$ cat config.mk
export PLATFORM = asap7
export DESIGN_NAME = cam_capture_ctrl
export DESIGN_NICKNAME = d
export VERILOG_FILES = /design/src/rtl/cam_capture_ctrl.sv
export SDC_FILE = /design/constraint.sdc
export NUM_CORES = 1
export LEC_CHECK = 0
export BUFFER_PORTS_ARGS = -buffer_cell BUFx2_ASAP7_75t_R
export CAP_MARGIN = 25
export CORE_ASPECT_RATIO = 1.1
export CORE_MARGIN = 0.75
export CORE_UTILIZATION = 55
export CORNER = TC
export DETAILED_ROUTE_END_ITERATION = 7
export HOLD_SLACK_MARGIN = 3.0
export MAX_ROUTING_LAYER = M5
export PLACE_DENSITY = 0.76
export SYNTH_ARGS = -nofsm -noshare
export SYNTH_HDL_FRONTEND = slang
export SYNTH_SLANG_ARGS = --single-unit
$ cat constraint.sdc
# times in ps, capacitances in fF
create_clock -name pclk -period 610 [get_ports pclk]
set_input_delay 122 -clock pclk [delete_from_list [all_inputs] [get_ports pclk]]
set_output_delay 122 -clock pclk [all_outputs]
set_load 1 [all_outputs]
$ cat src/rtl/cam_capture_ctrl.sv
// Frame-level sequencer for the OV7670 capture write path (pclk domain).
// Aligns to a full frame, gates href into the packer and checks line/frame geometry.
module cam_capture_ctrl #(
  parameter int H_PIX   = 160,
  parameter int V_LINES = 120,
  parameter int PW      = 8,
  parameter int LW      = 7,
  parameter int FW      = 8
) (
  input  logic          pclk,
  input  logic          rst,
  input  logic          start,
  input  logic          continuous,
  input  logic          abort,
  input  logic          vsync,
  input  logic          href,
  input  logic          px_wr,
  output logic          cap_en,
  output logic          addr_clr,
  output logic          buf_sel,
  output logic          busy,
  output logic          frame_done,
  output logic          frame_err,
  output logic [LW-1:0] line_cnt,
  output logic [PW-1:0] pix_cnt,
  output logic [FW-1:0] frame_cnt
);

  typedef enum logic [2:0] {IDLE, ARM, SYNC, CAPTURE, DONE} state_t;

  localparam logic [PW-1:0] H_PIX_C   = PW'(H_PIX);
  localparam logic [LW-1:0] V_LINES_C = LW'(V_LINES);

  state_t        state, state_nx;
  logic          vs_d, hr_d;
  logic          vs_rise, vs_fall, hr_fall;
  logic [PW-1:0] pix_line;
  logic          cap_en_nx, addr_clr_nx, buf_sel_nx, busy_nx, frame_done_nx, frame_err_nx;
  logic [LW-1:0] line_cnt_nx;
  logic [PW-1:0] pix_cnt_nx;
  logic [FW-1:0] frame_cnt_nx;

  assign vs_rise = vsync & ~vs_d;
  assign vs_fall = ~vsync & vs_d;
  assign hr_fall = ~href & hr_d;

  // Pixel count of the current line including a px_wr that lands on the hr_fall cycle;
  // saturates so a runaway line cannot alias back onto H_PIX.
  assign pix_line = (px_wr && pix_cnt != '1) ? pix_cnt + PW'(1) : pix_cnt;

  always_comb begin
    // NOTE: every signal gets a default first so no path leaves one unassigned (no latches).
    state_nx      = state;
    cap_en_nx     = cap_en;
    addr_clr_nx   = 1'b0;
    buf_sel_nx    = buf_sel;
    frame_done_nx = 1'b0;
    frame_err_nx  = frame_err;
    line_cnt_nx   = line_cnt;
    pix_cnt_nx    = pix_cnt;
    frame_cnt_nx  = frame_cnt;

    if (abort) begin
      state_nx  = IDLE;
      cap_en_nx = 1'b0;
    end else begin
      unique case (state)
        IDLE: if (start) begin
          state_nx     = ARM;
          frame_err_nx = 1'b0;
          line_cnt_nx  = '0;
          pix_cnt_nx   = '0;
        end
        ARM: if (vs_rise) state_nx = SYNC;
        SYNC: if (vs_fall) begin
          state_nx     = CAPTURE;
          cap_en_nx    = 1'b1;
          addr_clr_nx  = 1'b1;
          frame_err_nx = 1'b0;
          line_cnt_nx  = '0;
          pix_cnt_nx   = '0;
        end
        CAPTURE: begin
          pix_cnt_nx = pix_line;
          if (hr_fall) begin
            line_cnt_nx = line_cnt + LW'(1);
            pix_cnt_nx  = '0;
            if (pix_line != H_PIX_C) frame_err_nx = 1'b1;
          end
          if (hr_fall && line_cnt_nx == V_LINES_C) begin
            state_nx  = DONE;
            cap_en_nx = 1'b0;
          end else if (vs_rise) begin
            state_nx     = DONE;
            cap_en_nx    = 1'b0;
            frame_err_nx = 1'b1;
          end
        end
        DONE: begin
          frame_done_nx = 1'b1;
          if (!frame_err) begin
            frame_cnt_nx = frame_cnt + FW'(1);
            buf_sel_nx   = ~buf_sel;
          end
          state_nx = continuous ? ARM : IDLE;
        end
        default: state_nx = IDLE;
      endcase
    end

    busy_nx = (state_nx != IDLE);
  end

  always_ff @(posedge pclk or posedge rst) begin
    if (rst) begin
      state      <= IDLE;
      vs_d       <= 1'b1;
      hr_d       <= 1'b0;
      cap_en     <= 1'b0;
      addr_clr   <= 1'b0;
      buf_sel    <= 1'b0;
      busy       <= 1'b0;
      frame_done <= 1'b0;
      frame_err  <= 1'b0;
      line_cnt   <= '0;
      pix_cnt    <= '0;
      frame_cnt  <= '0;
    end else begin
      // NOTE: non-blocking assignments so every register samples pre-edge values.
      state      <= state_nx;
      vs_d       <= vsync;
      hr_d       <= href;
      cap_en     <= cap_en_nx;
      addr_clr   <= addr_clr_nx;
      buf_sel    <= buf_sel_nx;
      busy       <= busy_nx;
      frame_done <= frame_done_nx;
      frame_err  <= frame_err_nx;
      line_cnt   <= line_cnt_nx;
      pix_cnt    <= pix_cnt_nx;
      frame_cnt  <= frame_cnt_nx;
    end
  end

endmodule

Word level (Yosys, flattened, before mapping)
Cells that the tools add are included.
- bits in latches: 0
- word-level logic and storage cells: 80
- ROM bits: 0
- register bits after elaboration: 34
- bits in writable memories: 0
- memories kept: 0
- $lt $le $gt $ge: 0
- $mul: 0
- muxes and demuxes: 36
- bitwise operators: 9
- add/subtract/negate cells: 3
- shifts and indexed selects: 0
- equality and inequality tests: 11
- div/mod/pow operators: 0
- reductions and logical operators: 9
- operators by type and width (operator ; count):
    7-bit two-way mux ; 5
    8-bit two-way mux ; 4
    8-bit case mux with 3 select lines ; 1
    7-bit case mux with 3 select lines ; 1
    3-bit two-way mux ; 6
    8-bit by 1-bit adder with 8-bit output (second input constant) ; 2
    1-bit two-way mux ; 16
    8-bit inequality test (second input constant) ; 2
    3-bit case mux with 5 select lines ; 1
    3-bit nonzero test ; 3
    7-bit by 1-bit adder with 7-bit output (second input constant) ; 1
    7-bit equality test (second input constant) ; 1
    3-bit by 2-bit equality test with 1-bit output (second input constant) ; 2
    1-bit NOT ; 6
    3-bit AND reduction ; 2
    2-bit inequality test (second input constant) ; 2
    4-bit inequality test (second input constant) ; 1
    4-bit AND reduction ; 1
    1-bit AND ; 3
    3-bit by 1-bit equality test with 1-bit output (second input constant) ; 1
    3-bit equality test (second input constant) ; 1
    3-bit zero test ; 1
    3-bit inequality test (second input constant) ; 1
    1-bit case mux with 3 select lines ; 1
    2 further kinds ; 3

Depth between registers and ports, before layout
Gate-level depths: netlist (run 1).
- depth in word-level cells: 11
- mapped depth: 7
- depth with buffers taken out: 6

Worst setup path before layout (run 1)
No wires, ideal clock.
- kind: input -> register
- start: in abort
- end: reg frame_cnt[7]
- stages: 5
- library setup time: 24.6 ps
- data arrival time: 301.3 ps
- path buffers: 0
- slack: 284.1 ps
- data required time: 585.4 ps
- path through: OR5x1 > OR4x1 > OR2x2 > OR3x1 > XNOR2x1
- longest elaborated chain between the ends: 2
- RTL lines (element ; line ; source):
    start, declared ; 14 ; input logic abort,
    1-bit NOT (no line) ; - ;
    3-bit AND reduction (no line) ; - ;
    end signal, assigned ; 141 ; frame_cnt <= frame_cnt_nx;
    end, declared ; 26 ; output logic [FW-1:0] frame_cnt
No other way between the ends.
A chain may end at the register's enable or synchronous reset.

Worst setup path after layout (run 1)
- start: reg pix_cnt[0]
- end: out pix_cnt[0]
- RTL lines (element ; line ; source):
    start, declared ; 25 ; output logic [PW-1:0] pix_cnt,
    start signal, assigned ; 140 ; pix_cnt <= pix_cnt_nx;
No word-level cell between the ends.

==> metrics.md, run 1 <==
| Metric | Value |
|---|---|
| Total GRT Usage | `0.1135` |
| Sw frac | `0.3335` |
| Seq pwr share | `0.430` |
| Layout cell share with drive strength beyond 1 | `0.2655` |
| Clock power share | `0.369` |
| Initial DRC Count | `47` |
| # port buffers | `36` |
| Leakage | `23.59 nW` |
| Grt total ovfl | `0` |
| Net Switching | `40.15 uW` |
| Synthesized flop and latch total | `34` |
| Mean Syn Cell Area | `around 0.14 um^2` |
| Pwr Density | `3526 nW/um^2` |
| Worst path required time | `488 ps` |
| Crit path kind | `register to primary output` |
| Worst setup EP type | `primary output` |
| DR WL/cell | `1.495 um` |
| Clock Latency Late Sink | `approximately 52 ps` |
| Rows | `27` |
| Via count | `between 2000 and 2500` |
| Mapped cell area | `about 28 um^2` |
| CTS tree | `built` |
| Simple-Gate Fraction of Synth Area | `0.2270` |
| P_int | `around 80 uW` |
| Clk slew on worst S/H paths | `33 ps` |
| Via/cell ratio | `6.368` |
| Outcome | `finished clean` |
| DR pass1 iterations | `3` |
| TritonCTS buffer count | `5` |
| First-pass GRT wire length | `827 um` |
| Nets | `282` |
| Post-CTS sizing | `0` |
| Final period utilization | `0.5552` |
| WL final | `about 500 um` |
| Crit path max fanout | `9` |
| H-tree Lvls | `2` |
| CP delay by family, top | `flip-flops` |
| Clock tree sinks | `34` |
| Inserted Diodes | `0` |
| Worst IR Drop VDD | `840.6 uV` |
| Vias in the first global route | `1904` |
| Arr. time, crit path | `217 ps` |
| Tmin final | `338.7 ps` |
| Synth unique cells | `28` |
| Stages on the worst setup path | `2` |
| Buf+Inv Stages, Crit Path | `2` |
| FF-to-FF path depth | `5` |
| P&R area growth vs syn | `21.10%` |
| Dpl hpwl | `~370 um` |
| Sequential area share after synthesis | `0.4571` |
| Combinational family with the most area after synthesis | `simple AND/OR/NAND/NOR gates` |
| Top-area cell type share of the netlist area | `0.4571` |
| Final setup fails | `0` |
| Synth top cells by count | `INVx1 (37), DFFASRHQNx1 (34), AO21x1 (14)` |
| Worst hold path class | `register to register` |
| Initial Utilization | `0.5685` |
| Die W | `8.326 um` |
| Non-filler instance count after layout | `329` |
| RSZ-0062 raised after global routing | `no` |
| Pins Over Slew Limit | `0` |
| Worst Clk Skew | `around 5.1 ps` |
| Synth top area cells | `DFFASRHQNx1 (46%), INVx1 (5.7%), AO21x1 (4.3%)` |
| CTS Hold Bufs | `0` |
| Cell type with the largest total area after synthesis | `DFFASRHQNx1` |
| Ys async rst share | `1.000` |
| Peak Freq | `2953 MHz` |
| Worst slew margin | `0.3628` |
| Slowest CP cell | `DFFASRHQNx1` |
| Comb power frac | `0.201` |
| Largest net degree at the start of global routing | `25` |
| CTS Root Cell | `BUFx2` |
| CP peak stage delay | `roughly 93 ps` |
| Top-level I/O count | `37` |
| Max_cap viols | `0` |
| Final Hold Fails | `0` |
| Hold depth | `1` |
| Post-synthesis adder-cell area fraction | `0` |
| Placed cells | `321` |
| Ys Warns | `1` |
| Crit path cell chain | `INVx1 > BUFx2` |
| Final setup TNS | `0 ps` |
| Worst setup SP type | `register` |
| DRC Markers | `0` |
| Util after Layout | `0.6884` |
| Xor/xnor share of the synthesized area | `0.04033` |
| Antenna-violating nets left | `0` |
| Synth Flop Type | `DFFASRHQNx1` |
| Clk buf depth | `2` |
| Die Y | `9.009 um` |
| Setup bufs post-CTS | `0` |
| Die ar. | `75.01 um^2` |
| Compound-Gate Fraction of Synth Area | `0.1954` |
| Top-count cell post-synth | `INVx1` |
| Placer congestion estimate | `0.5638` |
| Mapped Cells | `204` |
| Core Box Area | `49.60 um^2` |
| Least-Margin Pin Slew | `203.9 ps` |
cells by family (layout without fill, tap and decap cells):
logic type                count (synthesis)  in the layout
DFF                                      34             34
other                                     1             34
buffers and inverters                    44             82
xor gates and xnor gates                  7              7
and+or+nand+nor                          68             68
AOI/OAI and AO/OA                        50             50
layout by cell type, fill, tap and decap left out:
master	Yosys	routed
AO21x1	14	14
BUFx3	3	1
BUFx2	3	42
XNOR2x1	1	1
NAND2x2	1	1
OR3x1	11	11
AND3x1	7	7
OA21x2	10	10
AND5x1	2	2
AO32x1	6	6
OR4x1	11	11
AOI211x1	2	2
OAI21x1	8	8
AND4x1	4	4
OA211x2	1	1
INVx1	37	37
OR2x2	4	4
AOI21x1	7	7
AND2x2	5	5
XNOR2x2	6	6
NOR2x1	11	11
DFFASRHQNx1	34	34
AO22x1	1	1
TIEHIx1	1	34
OR5x1	4	4
NAND2x1	8	8
BUFx8	0	1
OA31x2	1	1
BUFx10	0	1
metal layers:
metal | vias up | global-route usage | wire length, um
M1 | 804 | - | -
M6 | 0 | - | 0
M3 | 141 | 0.1659 | 233
M5 | 0 | 0.02864 | 18
M4 | 24 | 0.02757 | 50
M2 | 1126 | 0.2061 | 190
M7 | - | - | 0
worst reg2reg max path, stage delays in order (launching register included):
cell and delay [ps]:
DFFASRHQNx1 90, INVx1 36, OA211x2 49, OR4x1 72, OR4x1 55, AOI21x1 14
flip-flops by register name, summed over array words and instances (netlist names), 3 cells and up:
signal / cells
pix_cnt: 8
state: 3
frame_cnt: 8
line_cnt: 7
path summary, 6_finish.rpt:
| check | endpoint | slack, ps | from |
|---|---|---|---|
| max in group asynchronous | frame_err$_DFFE_PP0P_ | 396 | rst |
| min reg2reg | line_cnt[0]$_DFFE_PP0P_ | 59 | line_cnt[0]$_DFFE_PP0P_ |
| min | line_cnt[0]$_DFFE_PP0P_ | 59 | line_cnt[0]$_DFFE_PP0P_ |
| max reg2reg | line_cnt[4]$_DFFE_PP0P_ | 276 | state[1]$_DFF_PP0_ |
| min in group asynchronous | pix_cnt[0]$_DFFE_PP0P_ | 113 | rst |
| max | pix_cnt[0] | 271 | pix_cnt[0]$_DFFE_PP0P_ |
power by group through the flow:
stage	clock network, mW	logic, mW	registers [mW]
finish	0.0444	0.0242	0.0518
global route	0.0466	0.0256	0.0520
CTS	0.0446	0.0242	0.0517
detailed placement	0	0.0241	0.0532
global placement	0	0.0240	0.0532
floorplan	0	0.0212	0.0508
cell type report:
cell class / instances / area (um^2)
tap: 54 / 1.575
fill: 281 / 15.45
clock buffer: 8 / 0.8165
multi-input combinational: 125 / 13.05
inverter: 37 / 1.618
timing repair buffer: 37 / 2.712
sequential: 34 / 12.89
tie: 34 / 1.487
stage by stage:
stage	area, um^2	worst slack [ps]	hold slack [ps]	total power, mW
floorplan	29.64	284.1	57.74	0.07205
global placement	33.33	254.9	59.45	0.07718
detailed placement	33.33	252.8	60.76	0.07734
CTS	34.15	273.2	59.03	0.1205
global route	34.15	264.9	62.23	0.1242
finish	34.15	271.3	58.69	0.1204
(Power assumes the default switching activity.)
==> inputs of run 2 (changes only) <==
ABC_AREA = 1   (was default)
CORE_UTILIZATION = 52   (was 55)
PLACE_DENSITY = 0.75   (was 0.76)
clock period = 295 ps   (was 610 ps; I/O delays follow)
==> run 2 against run 1 <==
Effect of this change: worst setup slack worse by 250 ps; global-route usage is 0.60 points lower; total power is 87% higher; worst hold slack worse by 44 ps; cell area is 7.9% higher; combinational power up 72%; sequential share of layout area down 2.8 points; highest routed layer unchanged.
==> metrics.md, run 2 <==
| Metric | Value |
|---|---|
| M4 wire len | `37 um (-26%)` |
| Die W | `8.744 um (+5.0%)` |
| Total GRT Usage | `0.1074 (-0.006049)` |
| First-pass GRT wire length | `863 um (+4.4%)` |
| WL final | `491 um (-0.20%)` |
| Top-level I/O count | `37 (unchanged)` |
| Die ar. | `82.79 um^2 (+10%)` |
| DR WL/cell | `1.379 um (-7.8%)` |
| Non-filler instance count after layout | `356 (+8.2%)` |
| Rows | `29 (+7.4%)` |
| Worst slew margin | `0.5611 (+0.1982)` |
| Placed cells | `346 (+7.8%)` |
| Mapped Cells | `217 (+6.4%)` |
| Cell type with the largest total area after synthesis | `DFFASRHQNx1` |
| Overall Power | `225.2 uW (+87%)` |
| CTS Root Cell | `BUFx2` |
| Core Box Area | `56.66 um^2 (+14%)` |
| Die Y | `9.468 um (+5.1%)` |
| Sequential area share after synthesis | `0.4293 (-0.02775)` |
| Least-Margin Pin Slew | `140.5 ps (-63.43 ps)` |
| M3 routed WL | `243 um (+4.3%)` |
| Inserted Diodes | `0 (unchanged)` |
| Largest regs | `frame_cnt (8), pix_cnt (8), line_cnt (7)` |
| Ys async rst share | `1.000 (unchanged)` |
| CTS tree | `built` |
| Grt total ovfl | `0 (unchanged)` |
| Dpl hpwl | `386.2 um (+3.9%)` |
| Util after Layout | `0.6505 (-0.03788)` |
| TritonCTS buffer count | `5 (unchanged)` |
| Mapped cell area | `30.02 um^2 (+6.5%)` |
| Final period utilization | `0.9156` |
| Synthesized flop and latch total | `34 (unchanged)` |
| P&R area growth vs syn | `22.78%` |
| Placed cell areas | `35.90 um^2 (+7.7%)` |
| Worst setup EP type | `register` |
| Clk slew on worst S/H paths | `33 ps (about the same)` |
| H-tree Lvls | `2 (unchanged)` |
| Peak Freq | `about 3700 MHz` |
| RSZ-0062 raised after global routing | `no` |
| Top-count cell post-synth | `INVx1` |
| Initial DRC Count | `25 (-47%)` |
| Ys Warns | `1 (unchanged)` |
| Pins Over Slew Limit | `0 (unchanged)` |
| Via count | `2006 (-4.2%)` |
| Crit path kind | `register to register` |
| Final setup fails | `0 (unchanged)` |
| Synth unique cells | `29 (+3.6%)` |
| Antenna-violating nets left | `0 (unchanged)` |
| Max_cap viols | `0 (unchanged)` |
| Worst setup SP type | `register` |
| Outcome | `finished clean` |
| Worst IR Drop VDD | `1590 uV (+89%)` |
| M2 WL | `193 um (+1.6%)` |
| Worst path required time | `335 ps (-153 ps)` |
| Layout cell share with drive strength beyond 1 | `0.3188 (+0.05334)` |
| Commonest non-fill, non-tap cells in the layout | `INVx1 (44), BUFx2 (44), DFFASRHQNx1 (34), TIEHIx1 (34), NAND2x1 (18)` |
| Synth Flop Type | `DFFASRHQNx1` |
| Clock tree sinks | `34 (unchanged)` |
| Placer congestion estimate | `0.5666 (+0.50%)` |
| Final Hold Fails | `0 (unchanged)` |
| Final setup TNS | `0 ps (unchanged)` |
| Place WS | `24.25 ps (-228.6 ps)` |
| Final Cell Area | `36.86 um^2 (+7.9%)` |
| Worst Clk Skew | `5.099 ps (-0.02589 ps)` |
| # port buffers | `36 (unchanged)` |
| Pwr Density | `6109 nW/um^2 (+73%)` |
| Hold_ws | `14.19 ps (-44.50 ps)` |
| Synth top area cells | `DFFASRHQNx1 (43%), INVx1 (6.4%), XOR2x2 (5.3%)` |
| Mean Syn Cell Area | `0.1383 um^2 (about the same)` |
| Vias in the first global route | `1972 (+3.6%)` |
| Crit path max fanout | `19 (+10)` |
| Initial Utilization | `0.5298 (-0.03865)` |
| Largest net degree at the start of global routing | `20 (-20%)` |
| Clock Latency Late Sink | `53 ps (about the same)` |
| DRC Markers | `0 (unchanged)` |
| Setup WS post-layout | `24.89 ps (-246.4 ps)` |
| Nets | `305 (+8.2%)` |
| Clk buf depth | `2 (unchanged)` |
| Via/cell ratio | `5.635 (-12%)` |
| Worst hold path class | `input port to register` |
| Leakage | `28.10 nW (+19%)` |
| Tmin final | `270.1 ps` |
| Arr. time, crit path | `311 ps (+94 ps)` |
| Top-area cell type share of the netlist area | `0.4293 (-0.02775)` |
| Post-CTS sizing | `0 (unchanged)` |
| DR pass1 iterations | `3 (unchanged)` |
| Synth top cells by count | `INVx1 (44), DFFASRHQNx1 (34), NAND2x1 (18)` |
-- run 2: worst max-delay path, stage by stage (launching register included) --
cell         delay, ps
DFFASRHQNx1         75
INVx1               22
AND3x1              35
OA21x2              28
NOR2x2              16
INVx4               21
NOR2x1              16
XOR2x2              31
NOR2x2              10
-- run 2: cell families (layout without fill, tap and decap cells) --
group / count (synthesis) / after routing / share of synthesized area
simple gates: 74 / 74 / 0.2516
buf+inv: 52 / 100 / 0.08742
other cells: 1 / 34 / 0.001457
xor+xnor: 11 / 11 / 0.05925
compound gates: 45 / 45 / 0.1710
flops: 34 / 34 / 0.4293
-- run 2: path summary, 6_finish.rpt --
| kind | start | endpoint | slack, ps | cells past startpoint |
|---|---|---|---|---|
| min reg2reg | frame_cnt[7]$_DFFE_PP0P_ | frame_cnt[7]$_DFFE_PP0P_ | 66 | 2 |
| min in group asynchronous | rst | buf_sel$_DFFE_PP0P_ | 34 | 2 |
| max | state[1]$_DFF_PP0_ | line_cnt[6]$_DFFE_PP0P_ | 25 | 8 |
| max reg2reg | state[1]$_DFF_PP0_ | line_cnt[6]$_DFFE_PP0P_ | 25 | 8 |
| max in group asynchronous | rst | state[0]$_DFF_PP0_ | 177 | 3 |
| min | abort | cap_en$_DFFE_PP0P_ | 14 | 2 |
-- run 2: area by class of cell --
type                    count  area, um^2
fillers                   329       19.80
multi-input cells         130       14.46
flip-flops and latches     34       12.89
repair buffers             42       3.178
inverters                  50       2.333
well taps                  58       1.691
tie cells                  34       1.487
clock buffers               8      0.8165
-- run 2: power breakdown --
| group | internal, mW | switching [mW] | total [mW] |
|---|---|---|---|
| combinational | 0.0155 | 0.0262 | 0.0417 |
| clock | 0.0459 | 0.0455 | 0.0914 |
| sequential | 0.0891 | 0.00290 | 0.0920 |
| total | 0.150 | 0.0746 | 0.225 |
-- run 2: timing repair --
action	CTS	global route
hold buffers	0	2
endpoints found under the hold margin	0	2
setup buffers	0	0
-- run 2: per-layer routing --
metal  vias to the layer above  GRT usage  share of wire
M5                           0    0.03053          0.031
M2                        1077     0.1749           0.39
M1                         813          -              -
M4                          20    0.02883          0.075
M6                           0          -              0
M7                           -          -              0
M3                          96     0.1689           0.49
